### config.mk
export PLATFORM = ihp-sg13g2
export DESIGN_NAME = seg7_scan_ctrl_flat
export DESIGN_NICKNAME = d
export VERILOG_FILES = /design/src/rtl/seg7_scan_ctrl_if.sv /design/src/rtl/seg7_scan_ctrl.sv /design/src/flat_wrapper.sv
export SDC_FILE = /design/constraint.sdc
export NUM_CORES = 1
export LEC_CHECK = 0
export ABC_AREA = 1
export BUFFER_PORTS_ARGS = -buffer_cell sg13g2_buf_2
export CAP_MARGIN = 40
export CORE_MARGIN = 20
export CORE_UTILIZATION = 59
export CTS_BUF_LIST = sg13g2_buf_8
export DETAILED_ROUTE_END_ITERATION = 10
export MAX_ROUTING_LAYER = Metal4
export PLACE_DENSITY = 0.83
export SLEW_MARGIN = 20
export SYNTH_ARGS = -nofsm -noshare
export SYNTH_HDL_FRONTEND = slang
export SYNTH_SLANG_ARGS = --single-unit
export TNS_END_PERCENT = 30
### constraint.sdc
create_clock -name i_clk -period 2.18 [get_ports i_clk]
set_clock_uncertainty 0.15 [all_clocks]
set_input_delay 0 -clock i_clk [delete_from_list [all_inputs] [get_ports i_clk]]
set_output_delay 0 -clock i_clk [all_outputs]
set_load 0.005 [all_outputs]
### src/rtl/seg7_scan_ctrl_if.sv
// Bundle between the scan controller, its shared hex decoder and the load side.
// master: drives value/load/enable and the decoder return; slave: the controller.
interface seg7_scan_ctrl_if #(
   parameter int NDIGIT = 4
);
   logic                  i_en;
   logic                  i_load;
   logic [4*NDIGIT-1:0]   i_value;
   logic [NDIGIT-1:0]     i_dp;
   logic                  i_lz;
   logic [3:0]            o_num;
   logic [6:0]            i_seg7;
   logic [6:0]            o_seg7;
   logic [NDIGIT-1:0]     o_an;
   logic                  o_dp;
   logic                  o_frame;
   logic                  o_pending;

   modport master (
      output i_en, i_load, i_value, i_dp, i_lz, i_seg7,
      input  o_num, o_seg7, o_an, o_dp, o_frame, o_pending
   );

   modport slave (
      input  i_en, i_load, i_value, i_dp, i_lz, i_seg7,
      output o_num, o_seg7, o_an, o_dp, o_frame, o_pending
   );
endinterface

### src/rtl/seg7_scan_ctrl.sv
// Multiplexed common-anode 7-seg scanner: SHOW/BLANK per digit, double buffered.
// Ports: i_clk, i_reset (sync, active-high), bus (seg7_scan_ctrl_if.slave).
module seg7_scan_ctrl #(
   parameter int NDIGIT = 4,
   parameter int DIV    = 50000,
   parameter int BLANK  = 500
) (
   input  logic i_clk,
   input  logic i_reset,
   seg7_scan_ctrl_if.slave bus
);

   localparam int CMAX = (DIV > BLANK) ? DIV : BLANK;
   localparam int CW   = $clog2(CMAX + 1);
   localparam int IW   = (NDIGIT > 1) ? $clog2(NDIGIT) : 1;
   localparam int VW   = 4 * NDIGIT;

   typedef enum logic [1:0] {
      ST_IDLE,
      ST_SHOW,
      ST_BLANK
   } state_t;

   state_t            state;
   state_t            nstate;
   logic [IW-1:0]     idx;
   logic [IW-1:0]     nidx;
   logic [CW-1:0]     cnt;
   logic [CW-1:0]     ncnt;
   logic [VW-1:0]     act;
   logic [VW-1:0]     nact;
   logic [VW-1:0]     shd;
   logic [NDIGIT-1:0] act_dp;
   logic [NDIGIT-1:0] nact_dp;
   logic [NDIGIT-1:0] shd_dp;
   logic              pend;
   logic              commit;
   logic              last_dig;
   logic [VW-1:0]     upper;
   logic              nshow;

   logic [3:0]        num_q;
   logic [NDIGIT-1:0] an_q;
   logic              dp_q;
   logic              show_q;
   logic              frame_q;

   // Next state is computed once and the registered outputs are
   // derived from it, so outputs change on the same edge as state.
   always_comb begin
      nstate   = state;
      nidx     = idx;
      ncnt     = cnt + CW'(1);
      commit   = 1'b0;
      last_dig = (idx == IW'(NDIGIT - 1));
      if (!bus.i_en) begin
         nstate = ST_IDLE;
         nidx   = '0;
         ncnt   = '0;
      end else begin
         unique case (state)
            ST_IDLE: begin
               nstate = ST_SHOW;
               nidx   = '0;
               ncnt   = '0;
               commit = pend;
            end
            ST_SHOW: begin
               if (cnt == CW'(DIV - 1)) begin
                  nstate = ST_BLANK;
                  ncnt   = '0;
               end
            end
            ST_BLANK: begin
               if (cnt == CW'(BLANK - 1)) begin
                  nstate = ST_SHOW;
                  ncnt   = '0;
                  nidx   = last_dig ? '0 : idx + IW'(1);
                  commit = pend & last_dig;
               end
            end
            default: begin
               nstate = ST_IDLE;
               nidx   = '0;
               ncnt   = '0;
            end
         endcase
      end
      nact    = commit ? shd : act;
      nact_dp = commit ? shd_dp : act_dp;
      // Nibbles nidx..NDIGIT-1 shifted down; zero means this digit
      // and everything above it are leading zeros.
      upper   = nact >> {nidx, 2'b00};
      nshow   = (nstate == ST_SHOW) &&
                !(bus.i_lz && (nidx != '0) && (upper == '0));
   end

   always_ff @(posedge i_clk) begin
      if (i_reset) begin
         state   <= ST_IDLE;
         idx     <= '0;
         cnt     <= '0;
         act     <= '0;
         act_dp  <= '0;
         shd     <= '0;
         shd_dp  <= '0;
         pend    <= 1'b0;
         num_q   <= 4'h0;
         an_q    <= '1;
         dp_q    <= 1'b1;
         show_q  <= 1'b0;
         frame_q <= 1'b0;
      end else begin
         state  <= nstate;
         idx    <= nidx;
         cnt    <= ncnt;
         act    <= nact;
         act_dp <= nact_dp;
         if (bus.i_load) begin
            shd    <= bus.i_value;
            shd_dp <= bus.i_dp;
         end
         // A load on the commit edge re-arms pending for the new value.
         pend    <= bus.i_load | (pend & ~commit);
         num_q   <= (nstate == ST_IDLE) ? 4'h0 : upper[3:0];
         an_q    <= nshow ? ~(NDIGIT'(1) << nidx) : '1;
         dp_q    <= nshow ? ~nact_dp[nidx] : 1'b1;
         show_q  <= nshow;
         frame_q <= (nstate == ST_BLANK) &&
                    (nidx == IW'(NDIGIT - 1)) &&
                    (ncnt == CW'(BLANK - 1));
      end
   end

   assign bus.o_num     = num_q;
   assign bus.o_an      = an_q;
   assign bus.o_dp      = dp_q;
   assign bus.o_frame   = frame_q;
   assign bus.o_pending = pend;
   assign bus.o_seg7    = show_q ? bus.i_seg7 : 7'h7F;

endmodule

### src/flat_wrapper.sv
// flat-port wrapper written by rule: the top's interface ports become plain ports
module seg7_scan_ctrl_flat 
#(
   parameter int NDIGIT = 4,
   parameter int DIV    = 50000,
   parameter int BLANK  = 500
)
  (i_clk, i_reset, bus_i_en, bus_i_load, bus_i_value, bus_i_dp, bus_i_lz, bus_i_seg7, bus_o_num, bus_o_seg7, bus_o_an, bus_o_dp, bus_o_frame, bus_o_pending);
  seg7_scan_ctrl_if #(.NDIGIT(NDIGIT)) bus_i ();
  input  logic i_clk;
  input  logic i_reset;
  input wire logic [$bits(bus_i.i_en)-1:0] bus_i_en;
  input wire logic [$bits(bus_i.i_load)-1:0] bus_i_load;
  input wire logic [$bits(bus_i.i_value)-1:0] bus_i_value;
  input wire logic [$bits(bus_i.i_dp)-1:0] bus_i_dp;
  input wire logic [$bits(bus_i.i_lz)-1:0] bus_i_lz;
  input wire logic [$bits(bus_i.i_seg7)-1:0] bus_i_seg7;
  output wire logic [$bits(bus_i.o_num)-1:0] bus_o_num;
  output wire logic [$bits(bus_i.o_seg7)-1:0] bus_o_seg7;
  output wire logic [$bits(bus_i.o_an)-1:0] bus_o_an;
  output wire logic [$bits(bus_i.o_dp)-1:0] bus_o_dp;
  output wire logic [$bits(bus_i.o_frame)-1:0] bus_o_frame;
  output wire logic [$bits(bus_i.o_pending)-1:0] bus_o_pending;
  assign bus_i.i_en = bus_i_en;
  assign bus_i.i_load = bus_i_load;
  assign bus_i.i_value = bus_i_value;
  assign bus_i.i_dp = bus_i_dp;
  assign bus_i.i_lz = bus_i_lz;
  assign bus_i.i_seg7 = bus_i_seg7;
  assign bus_o_num = bus_i.o_num;
  assign bus_o_seg7 = bus_i.o_seg7;
  assign bus_o_an = bus_i.o_an;
  assign bus_o_dp = bus_i.o_dp;
  assign bus_o_frame = bus_i.o_frame;
  assign bus_o_pending = bus_i.o_pending;
  seg7_scan_ctrl #(.NDIGIT(NDIGIT), .DIV(DIV), .BLANK(BLANK)) u_core (.i_clk(i_clk), .i_reset(i_reset), .bus(bus_i));
endmodule
# Word level (Yosys, flattened, before mapping)
# Cells that the tools add are included.
[totals] register_bits=72 latchBits=0 mem_bits_rw=0 romBits=0 inputBits=32 out_inout_bits=18 n_memories=0
[op_classes] n_addsub=2 n_mul=0 n_div=0 n_lt_le_gt_ge=1 n_eq_ne=9 shifts=2 n_mux=20 bitwise=7 n_reduce_logical=12
[op_table] operator="$mux W16" n=4
[op_table] operator="$eq A16 B9 Y1 const B" n=2
[op_table] operator="$pmux W16 S2" n=1
[op_table] operator="$add A16 B1 Y16 const B" n=1
[op_table] operator="$eq A16 B16 Y1 const B" n=1
[op_table] operator="$logic_not A16 Y1" n=1
[op_table] operator="$shr A16 B4 Y16" n=1
[op_table] operator="$mux W2" n=6
[op_table] operator="$eq A2 B2 Y1 const B" n=4
[op_table] operator="$mux W7" n=1
[op_table] operator="$pmux W2 S3" n=1
[op_table] operator="$logic_and A1 B1 Y1" n=5
[op_table] operator="$eq A2 B1 Y1 const B" n=2
[op_table] operator="$logic_not A2 Y1" n=2
[op_table] operator="$mux W4" n=1
[op_table] operator="$not A4 Y4" n=1
[op_table] operator="$pmux W2 S2" n=1
[op_table] operator="$reduce_or A2 Y1" n=2
[op_table] operator="$shl A1 B2 Y4 const A" n=1
[op_table] operator="$lt A2 B3 Y1 const B" n=1
[op_table] operator="$mux W1" n=3
[op_table] operator="$not A1 Y1" n=3
[op_table] operator="$add A2 B1 Y2 const B" n=1
[op_table] operator="$and A1 B1 Y1" n=2
[op_table] operator="5 further kinds" n=5

# Longest topological paths before layout
# Gate-level depths: netlist (run 1).
[logic_depth] ltp_word=13 depth_mapped=18 mapped_depth_nobuf=17

# Worst setup path after synthesis (run 1)
# Ideal clock, no wire load.
[synth_path] path_type="register to register" start="register u_core.cnt[4]" end="register u_core.show_q" setup_time_ns=0.117 t_arrival_ns=1.427 required_ns=1.913 slack_ns=0.486 stages_incl_launch_ff=15 n_path_buf=2 cell_sequence="dfrbpq_1 > nand2_2 > nor3_2 > nand4_1 > nand2_1 > nand3_1 > buf_4 > buf_8 > o21ai_1 > nor2_1 > nor2_2 > nand2_1 > nor3_2 > nand2_2 > and2_1"
[synth_via] elab_chain_cells=10
[synth_rtl] item="start, declared" line="seg7_scan_ctrl.sv:28" source="logic [CW-1:0] cnt;"
[synth_rtl] item="start signal, assigned" line="seg7_scan_ctrl.sv:116" source="cnt <= ncnt;"
[synth_rtl] item="$eq A16 B9 Y1" line="seg7_scan_ctrl.sv:75" source="if (cnt == CW'(BLANK - 1)) begin"
[synth_rtl] item="$mux W1" line="seg7_scan_ctrl.sv:75"
[synth_rtl] item="$pmux W1 S2" line="seg7_scan_ctrl.sv:61" source="unique case (state)"
[synth_rtl] item="$mux W1" line="seg7_scan_ctrl.sv:56" source="if (!bus.i_en) begin"
[synth_rtl] item="$mux W16" line="seg7_scan_ctrl.sv:89" source="nact = commit ? shd : act;"
[synth_rtl] item="$shr A16 B4 Y16" line="seg7_scan_ctrl.sv:93" source="upper = nact >> {nidx, 2'b00};"
[synth_rtl] item="$logic_not A16 Y1" line="seg7_scan_ctrl.sv:95" source="!(bus.i_lz && (nidx != '0) && (upper == '0));"
[synth_rtl] item="$logic_and A1 B1 Y1" line="seg7_scan_ctrl.sv:95"
[synth_rtl] item="$logic_not A1 Y1" line="seg7_scan_ctrl.sv:95"
[synth_rtl] item="$logic_and A1 B1 Y1 *" line="seg7_scan_ctrl.sv:94" source="nshow = (nstate == ST_SHOW) &&"
[synth_rtl] item="end signal, assigned" line="seg7_scan_ctrl.sv:128" source="show_q <= nshow;"
[synth_rtl] item="end, declared" line="seg7_scan_ctrl.sv:45" source="logic show_q;"
# Mark *: on every way between the ends. The rest lies on a longest branch, timed or not.
# A chain may end at the register's enable or synchronous reset.

==> metrics.txt, run 1 <==
CTS Buffer Depth=2; top cell family by delay on the critical path=buffers and inverters; Crit. End Element=flop; Final ANT Viol Nets=0; Finish-stage setup viols=0; pin count of the biggest net entering global routing=17; die height=146 µm; global-route wire length before repair=21.3 mm; vias per cell=5.53; row cnt=27; slowest cell delay on critical path=0.39 ns; layout cell share with drive strength beyond 1=0.159; Final WS setup=0.0736 ns; Worst Path Buf+Inv=8; Setup CP Type=in2reg; Worst Path Required=2.14 ns; post-synthesis sequential area ratio=0.532; Syn Std Cell Area=0.00663 mm²; nets@finish=653; failing checks=fanout limit; die width=146 µm; GR Overflow Total=0; DR top layer=Metal4; Clock Latency Late Sink=0.23 ns; Power Density=349 mW/mm²; leak pwr=193 nW; n_taps=0; crit start category=input port; non-filler instance count after layout=627; RSZ-0062 raised after global routing=true; outcome=complete, but fails checks; Yosys warning total=1; GRT Overall Usage=0.123; part of the cycle the worst path needs=0.966; Placement Setup Slack=0.0624 ns; antenna cell count=0; clk sinks=72; final WL=13.5 mm; maximum vdd ir drop=4.09 mV; commonest cells after routing, fill and taps aside=dfrbpq_1 (72), tiehi (72), nor2_1 (63); max-cap violation count=0; count of cell types in the netlist=27; Crit Path Max Fanout=8; Max Freq=475 MHz; antenna violations before repair=0; Vias=3466; Metal4 wire length=362 µm; drt drc=0; Metal2 wire length=6.98 mm; Synth Register Bits=72; Max Slew Vio Count=0; Avg Cell Area, Syn=15.0 µm²; First-pass DRT Iterations=4; CTS Buf Count=17; vias in the first global route=3517; max-fanout violation count=1; Worst-Margin Slew=0.229 ns; Syn Inst Count=443; worst reg2reg setup slack=0.17 ns; IO Count=50; core area=0.0108 mm²; IO Port Bufs=49; minimum clock period=2.11 ns; wire length per cell=21.6 µm; worst path arrival time=2.07 ns; CP cell instances=dlygate4sd3_1 -> buf_2 -> inv_1 -> buf_1 -> buf_1 -> buf_1 -> o21ai_1 -> dlygate4sd3_1 -> a21oi_1 -> dlygate4sd3_1; Routability Congestion=0.701; final hold vios=0; initial core utilization=0.615; Slew HR=0.909; area delta synth->final=29.4%; total die area=0.0213 mm²; HPWL Detailed=9.68 mm; crit path max-delay cell type=dlygate4sd3_1; 1st-iter DRT viols=225; # placed instances=569; clock-pin transition on the worst setup and hold timing paths=0.03 ns; Final TNS setup=0 ns; post-layout util=0.796; Root Driver=buf_8; CTS tree=built; Metal3 wire len=6.19 mm; worst hold-check path type=in2reg; H-tree depth=4
## cell type report
type	instances	area, µm²
sequential	72	3530
inverter	50	279
tie	72	523
timing repair buffer	105	1120
fill	444	2200
clock buffer	17	401
multi-input combinational	303	2680
clock inverter	8	43.5
## synthesized netlist by cell type
master,count,area share
o21ai_1,29,0.040
nor2_2,8,0.013
nor4_1,2,0.0033
nand2b_1,25,0.034
nand2_2,8,0.013
nand4_1,14,0.023
a21o_1,1,0.0019
inv_1,46,0.038
buf_1,13,0.014
and2_1,6,0.0082
buf_2,1,0.0014
nor2_1,63,0.069
nor3_1,7,0.0096
a21oi_1,39,0.053
xnor2_1,2,0.0044
dfrbpq_1,72,0.53
nor2b_2,3,0.0057
nor3_2,3,0.0074
tiehi,1,0.0011
nand3b_1,1,0.0019
and3_1,5,0.0096
nand2_1,56,0.061
nand3_1,29,0.040
buf_4,2,0.0044
nor2b_1,2,0.0027
buf_8,1,0.0036
inv_2,4,0.0044
## through the flow
stage / total power (W) / hold WS (ns) / cell area (µm²)
after floorplan: 0.00196 / -0.0942 / 7150
after global placement: 0.00201 / 0.0145 / 7600
after detailed placement: 0.00201 / 0.0185 / 7600
after CTS: 0.00299 / 0.0101 / 8520
after global routing: 0.00309 / 0.0138 / 8580
final: 0.00300 / 0.0291 / 8580
## power breakdown
part | internal, W | switching (W)
Sequential | 0.00183 | 0.0000132
Combinational | 0.0000915 | 0.000113
Clock | 0.000577 | 0.000371
Total | 0.00250 | 0.000498
## tightest hold or removal path, delay by kind of cell
family          cells  cell delay (ns)
buf+inv             2             0.26
compound gates      1             0.09
## state kept, by name, summed over array words and instances (netlist names)
register	flops
u_core.act	16
u_core.act_dp	4
u_core.bus.o_an	4
u_core.bus.o_dp	1
u_core.bus.o_frame	1
u_core.bus.o_num	4
u_core.bus.o_pending	1
u_core.cnt	16
u_core.idx	2
u_core.shd	16
u_core.shd_dp	4
u_core.show_q	1
u_core.state	2
## worst paths after layout
kind / from / endpoint / cells after the start
max: i_reset / u_core.shd[10] / 10
min: bus_i_load / u_core.shd_dp[1] / 3
max reg2reg: u_core.cnt[8] / u_core.bus.o_an[0] / 17
min reg2reg: u_core.shd_dp[3] / u_core.shd_dp[3] / 2
## repair_timing
| action | in CTS | in global routing |
|---|---|---|
| setup buffers | 0 | 4 |
| resized for setup | 0 | 6 |
| hold endpoints to repair | 33 | 0 |
| hold buffers | 29 | 0 |
| endpoints found under the setup margin | 0 | 7 |
## cells by family after synthesis
family | count (synthesis) | synth area share
DFF | 72 | 0.532
and+or+nand+nor | 232 | 0.302
xor gates and xnor gates | 2 | 0.00438
AOI/OAI and AO/OA | 69 | 0.0950
buffers and inverters | 67 | 0.0657
other | 1 | 0.00109
## routing by layer
layer,up-vias,GRT usage
Metal1,1781,-
Metal5,-,-
Metal2,1592,0.223
Metal4,0,0
Metal3,93,0.141
No activity file was read; power rests on OpenSTA's default activity.
==> run 2: changes to the inputs <==
ABC_CLOCK_PERIOD_IN_PS = 2180   (was unset)
CORE_UTILIZATION = 45   (was 59)
PLACE_DENSITY = 0.66   (was 0.83)
==> run 2 against run 1 <==
Against the previous run: the run still ends with fanout limit unresolved; count of clock-buffer cells in the layout did not move; non-clock buffer count grew 5; fmax is 4.0% higher; utilization fell by 19 points; combinational power is 3% lower; critical endpoint unchanged.
==> metrics.txt, run 2 (synthesis results as in run 1) <==
final WL=12.6 mm (-6.8%); Power Density=346 mW/mm² (-0.98%); Final WS setup=0.154 ns (+0.0808 ns); R2R depth=19 (+2); Worst R2R End=u_core.bus.o_an[1]; minimum clock period=2.03 ns (-0.0808 ns); Vias=3237 (-6.6%); non-filler instance count after layout=632 (+0.80%); worst reg2reg setup slack=0.18 ns (about the same); maximum vdd ir drop=3.77 mV (-7.8%); Worst Path Required=2.14 ns (about the same); hold worst-path end=u_core.shd[8]; max-fanout violation count=1 (unchanged); Crit Reg-Reg Startpoint=u_core.cnt[8]; Metal3 wire len=5.35 mm (-13%); combinational power share=0.067 (about the same); Setup CP Type=in2reg; vias per cell=5.12 (-7.3%); total die area=0.0260 mm² (+22%); Worst-Margin Slew=0.201 ns (-0.0280 ns); worst hold-check path type=in2reg; Clock power frac=0.315 (-0.002); nets@finish=658 (+0.77%); Pint=0.00250 W (+0.12%); outcome=complete, but fails checks; Fill cells=782 (+76%); wire length per cell=19.9 µm (-7.6%); failing checks=fanout limit; multi-input logic area=0.00267 mm² (-0.61%); storage element area=0.00353 mm² (unchanged); global-route wire length before repair=20.0 mm (-6.0%); n_taps=0 (unchanged); GRT Overall Usage=0.0948 (-0.0285); antenna violations before repair=0 (unchanged); Top Registers=u_core.act: 16 flops, u_core.cnt: 16 flops, u_core.shd: 16 flops; clock-pin transition on the worst setup and hold timing paths=0.03 ns (about the same); Reg power frac=0.618 (+0.003); Final ANT Viol Nets=0 (unchanged); vias in the first global route=3315 (-5.7%); drt drc=0 (unchanged); # placed instances=571 (+0.35%); Hold Path Origin=bus_i_load; max-cap violation count=0 (unchanged); die height=161 µm (+11%); Routability Congestion=0.668 (-4.7%); Slew HR=0.920 (+0.0112); antenna cell count=0 (unchanged); final hold vios=0 (unchanged); Crit Path Max Fanout=8 (unchanged); hold path cells=3 (unchanged); commonest cells after routing, fill and taps aside=dfrbpq_1 (72), tiehi (72), nor2_1 (61); HPWL Detailed=9.77 mm (+1.0%); area delta synth->final=30.0%; Max Slew Vio Count=0 (unchanged); CTS Buffer Depth=2 (unchanged); core area=0.0142 mm² (+32%); IO Port Bufs=49 (unchanged); GR Overflow Total=0 (unchanged); crit start category=input port; CTS Buf Count=17 (unchanged); Metal4 wire length=294 µm (-19%); Crit. End Element=flop; Clock Latency Late Sink=0.23 ns (about the same); part of the cycle the worst path needs=0.929 (-0.0371); initial core utilization=0.468 (-0.147); leak pwr=388 nW (+100%); worst path arrival time=1.98 ns (-0.09 ns); pin count of the biggest net entering global routing=17 (unchanged); Metal2 wire length=6.96 mm (-0.27%); clk sinks=72 (unchanged); 1st-iter DRT viols=140 (-38%); Root Driver=buf_8; Sw Share=0.161 (-0.00510); Finish-stage setup viols=0 (unchanged); Placement Setup Slack=0.119 ns (+0.0569 ns); Max Freq=494 MHz (+4.0%); layout cell share with drive strength beyond 1=0.155 (-0.00443); row cnt=31 (+15%); H-tree depth=4 (unchanged); IO Count=50 (unchanged); CTS tree=built; Sw Pwr=0.000480 W (-3.5%); First-pass DRT Iterations=4 (unchanged); Final TNS setup=0 ns (unchanged); die width=161 µm (+11%)
## run 2: changes by cell type in the layout (fill, tap and decap cells not counted), moves of 2 or more
cell           previous run  this run
nand2_1                  54        56
nor2_2                    8        10
buf_1                    23        26
nor2_1                   63        61
dlygate4sd3_1            29        31
nand2_2                  10         8
## run 2: final cells by class
| class | count | area share |
|---|---|---|
| clock buffers | 17 | 0.0465 |
| clock inverters | 8 | 0.00505 |
| inverters | 50 | 0.0324 |
| multi-input cells | 303 | 0.309 |
| flip-flops and latches | 72 | 0.409 |
| tie cells | 72 | 0.0606 |
| repair buffers | 110 | 0.137 |
## run 2: power groups by stage
stage	sequential (W)	clock, W	combinational (W)
3_3_place_gp	0.00186	0	0.000155
3_5_place_dp	0.00186	0	0.000158
6_report	0.00184	0.000940	0.000199
2_1_floorplan	0.00185	0	0.000106
4_1_cts	0.00184	0.000971	0.000194
5_1_grt	0.00184	0.00102	0.000224
## run 2: worst max-delay path, cell delays in order
cell           delay [ns]
dlygate4sd3_1        0.36
buf_2                0.10
inv_1                0.09
buf_1                0.18
buf_1                0.18
buf_1                0.20
o21ai_1              0.07
dlygate4sd3_1        0.39
a21oi_1              0.06
dlygate4sd3_1        0.37
## run 2: layer usage
metal / track usage / vias to the layer above / part of all wire
Metal1: - / 1792 / -
Metal2: 0.180 / 1384 / 0.55
Metal3: 0.102 / 61 / 0.42
Metal4: 0.00105 / 0 / 0.023
Metal5: - / - / 0
## run 2: worst max-delay path by stage
stage               slack (ns)  depth (start not counted)                 end          start
global placement          0.16                         16  u_core.bus.o_an[1]  u_core.cnt[4]
global route            -0.008                         19  u_core.bus.o_an[1]  u_core.cnt[8]
floorplan                 0.49                         14       u_core.show_q  u_core.cnt[4]
finish                    0.15                         10      u_core.shd[10]        i_reset
detailed placement        0.12                         16  u_core.bus.o_an[1]  u_core.cnt[4]
CTS                       0.11                         16  u_core.bus.o_an[1]  u_core.cnt[4]
## run 2: timing repair
item | 4_1_cts | 5_1_grt
endpoints found under the hold margin | 41 | 0
resized for setup | 0 | 4
setup endpoints to repair | 0 | 6
hold buffers | 31 | 0
setup buffers | 0 | 5
## run 2: metrics by stage
step,total power (W),utilization,cell area (µm²),hold WS (ns)
floorplan,0.00196,-,7150,-0.0942
global placement,0.00201,0.538,7620,0.00928
detailed placement,0.00202,0.538,7620,0.0145
CTS,0.00301,0.605,8570,0.00186
global route,0.00309,0.608,8620,0.0376
finish,0.00298,0.608,8620,0.0192
==> run 3: changes to the inputs <==
CORE_ASPECT_RATIO = 0.7   (was unset)
==> run 3 against run 2 <==
Against the previous run: the run still ends with fanout limit unresolved; critical path depth is 7 higher; critical path type is now reg2reg; routed wire length up 3.8%; count of clock-buffer cells in the layout unchanged; flip-flop and latch count stayed put; critical endpoint is now u_core.bus.o_dp.
==> metrics.txt, run 3 (synthesis results as in run 1) <==
outcome=complete, but fails checks; failing checks=fanout limit; commonest cells after routing, fill and taps aside=tiehi (72), dfrbpq_1 (68), nor2_1 (62); row cnt=26 (-16%); clock-pin transition on the worst setup and hold timing paths=0.03 ns (about the same); layout cell share with drive strength beyond 1=0.162 (+0.00740); 1st-iter DRT viols=148 (+5.7%); total die area=0.0262 mm² (+0.59%); Placement Setup Slack=0.110 ns (-0.00962 ns); final hold vios=0 (unchanged); IO Count=50 (unchanged); Routability Congestion=0.637 (-4.6%); multi-input logic area=0.00267 mm² (+0.27%); wire length per cell=20.6 µm (+3.5%); Max Slew Vio Count=0 (unchanged); Pint=0.00250 W (about the same); combinational power share=0.067 (about the same); pin count of the biggest net entering global routing=17 (unchanged); Root Driver=buf_8; initial core utilization=0.467 (-0.000837); leak pwr=394 nW (+1.7%); minimum clock period=1.99 ns (-0.0365 ns); non-filler instance count after layout=634 (+0.32%); CTS Buffer Depth=2 (unchanged); part of the cycle the worst path needs=0.912 (-0.0168); Power Density=346 mW/mm² (+0.17%); slowest cell delay on critical path=0.20 ns (-0.19 ns); vias in the first global route=3531 (+6.5%); crit path max-delay cell type=dfrbpq_1; Crit Path Max Fanout=6 (-2); worst path arrival time=1.93 ns (-0.05 ns); most common cell type on the critical path=nand2_1; H-tree depth=4 (unchanged); CTS tree=built; Vias=3228 (-0.28%); total power=0.00299 W (+0.30%); antenna cell count=0 (unchanged); Worst-Margin Slew=0.205 ns (+0.00429 ns); Sw Share=0.164 (+0.00323); Worst Path Buf+Inv=2 (-6); CP Launch Point=u_core.cnt[10]; Fill cells=768 (-1.8%); crit start category=flop; CTS Buf Count=17 (unchanged); Finish-stage setup viols=0 (unchanged); Setup CP Type=reg2reg; Final ANT Viol Nets=0 (unchanged); Reg power frac=0.616 (-0.002); Worst Path Required=2.13 ns (about the same); max-fanout violation count=1 (unchanged); Slew HR=0.918 (-0.00171); HPWL Detailed=10.0 mm (+2.5%); Max Freq=503 MHz (+1.8%); max-cap violation count=0 (unchanged); post-layout util=0.608 (about the same); storage element area=0.00353 mm² (+0.21%); Clock power frac=0.317 (+0.002); Final WS setup=0.191 ns (+0.0365 ns); die width=185 µm (+15%); maximum vdd ir drop=4.42 mV (+17%); Crit Reg-Reg Startpoint=u_core.cnt[10]; CP cell instances=nor2_2 -> nand2_2 -> nor3_2 -> buf_1 -> nand2_1 -> nand2_1 -> nand3_1 -> nand2_2 -> buf_1 -> nand3_1 -> nand2_1 -> nand2_1 -> nor2_1 -> nor2b_1 -> nor2_1 -> nand2_2 -> nand3_1; GR Overflow Total=0 (unchanged); Final TNS setup=0 ns (unchanged); final WL=13.1 mm (+3.8%); worst hold-check path type=in2out; Crit. End Element=flop; most common cell after layout, fill and taps aside=tiehi; drt drc=0 (unchanged); antenna violations before repair=0 (unchanged); # placed instances=574 (+0.53%); die height=142 µm (-12%); global-route wire length before repair=20.7 mm (+3.3%); First-pass DRT Iterations=4 (unchanged); Top Registers=u_core.act: 16 flops, u_core.cnt: 16 flops, u_core.shd: 16 flops; area delta synth->final=30.2%; GRT Overall Usage=0.0968 (+0.00199); vias per cell=5.09 (-0.59%); n_taps=0 (unchanged); Hold Path Origin=bus_i_seg7[4]; top cell family by delay on the critical path=simple AND/OR/NAND/NOR gates; core area=0.0142 mm² (+0.18%); Clock Latency Late Sink=0.23 ns (about the same); Sw Pwr=0.000491 W (+2.3%); clk sinks=72 (unchanged); nets@finish=660 (+0.30%); IO Port Bufs=49 (unchanged)
## run 3: layout make-up
cell class	instances	share of cell area
clock buffer	17	0.0464
clock inverter	8	0.00504
inverter	50	0.0324
multi-input combinational	303	0.310
sequential	72	0.409
tie	72	0.0605
timing repair buffer	112	0.136
## run 3: stage by stage
step / area (µm²) / hold WS (ns)
floorplan: 7150 / -0.0942
global placement: 7640 / 0.0156
detailed placement: 7640 / 0.0229
CTS: 8550 / 0.0306
global route: 8630 / 0.0339
finish: 8630 / 0.0290
## run 3: path summary, 6_finish.rpt
check	endpoint	slack, ns	cells after the start
worst max-delay path	u_core.bus.o_dp	0.19	17
worst min-delay path	bus_o_seg7[4]	0.03	3
worst max register to register	u_core.bus.o_dp	0.19	17
worst min register to register	u_core.shd[1]	0.15	2
## run 3: power groups by stage
stage	Combinational (W)	Sequential, W	Clock (W)
after floorplan	0.000106	0.00185	0
after global placement	0.000159	0.00186	0
after detailed placement	0.000161	0.00186	0
after CTS	0.000195	0.00184	0.000971
after global routing	0.000224	0.00184	0.00102
final	0.000200	0.00184	0.000948
## run 3: metal layers
layer   vias to the layer above  GRT usage  share of wire  routed length (µm)
Metal1                     1797          -              -                   -
Metal5                        -          -              0                   0
Metal3                       41      0.128           0.51                6650
Metal2                     1390      0.152           0.47                6100
Metal4                        0    0.00105          0.025                 333
## run 3: worst min-delay path: stages
cell and delay (ns):
buf_2 0.05, nand2b_1 0.06, buf_2 0.07
## run 3: repair_timing
| action | 4_1_cts | 5_1_grt |
|---|---|---|
| endpoints found under the setup margin | 0 | 6 |
| endpoints found under the hold margin | 38 | 0 |
| gates resized for setup | 0 | 12 |
| setup buffers | 0 | 6 |
| hold buffers | 29 | 0 |
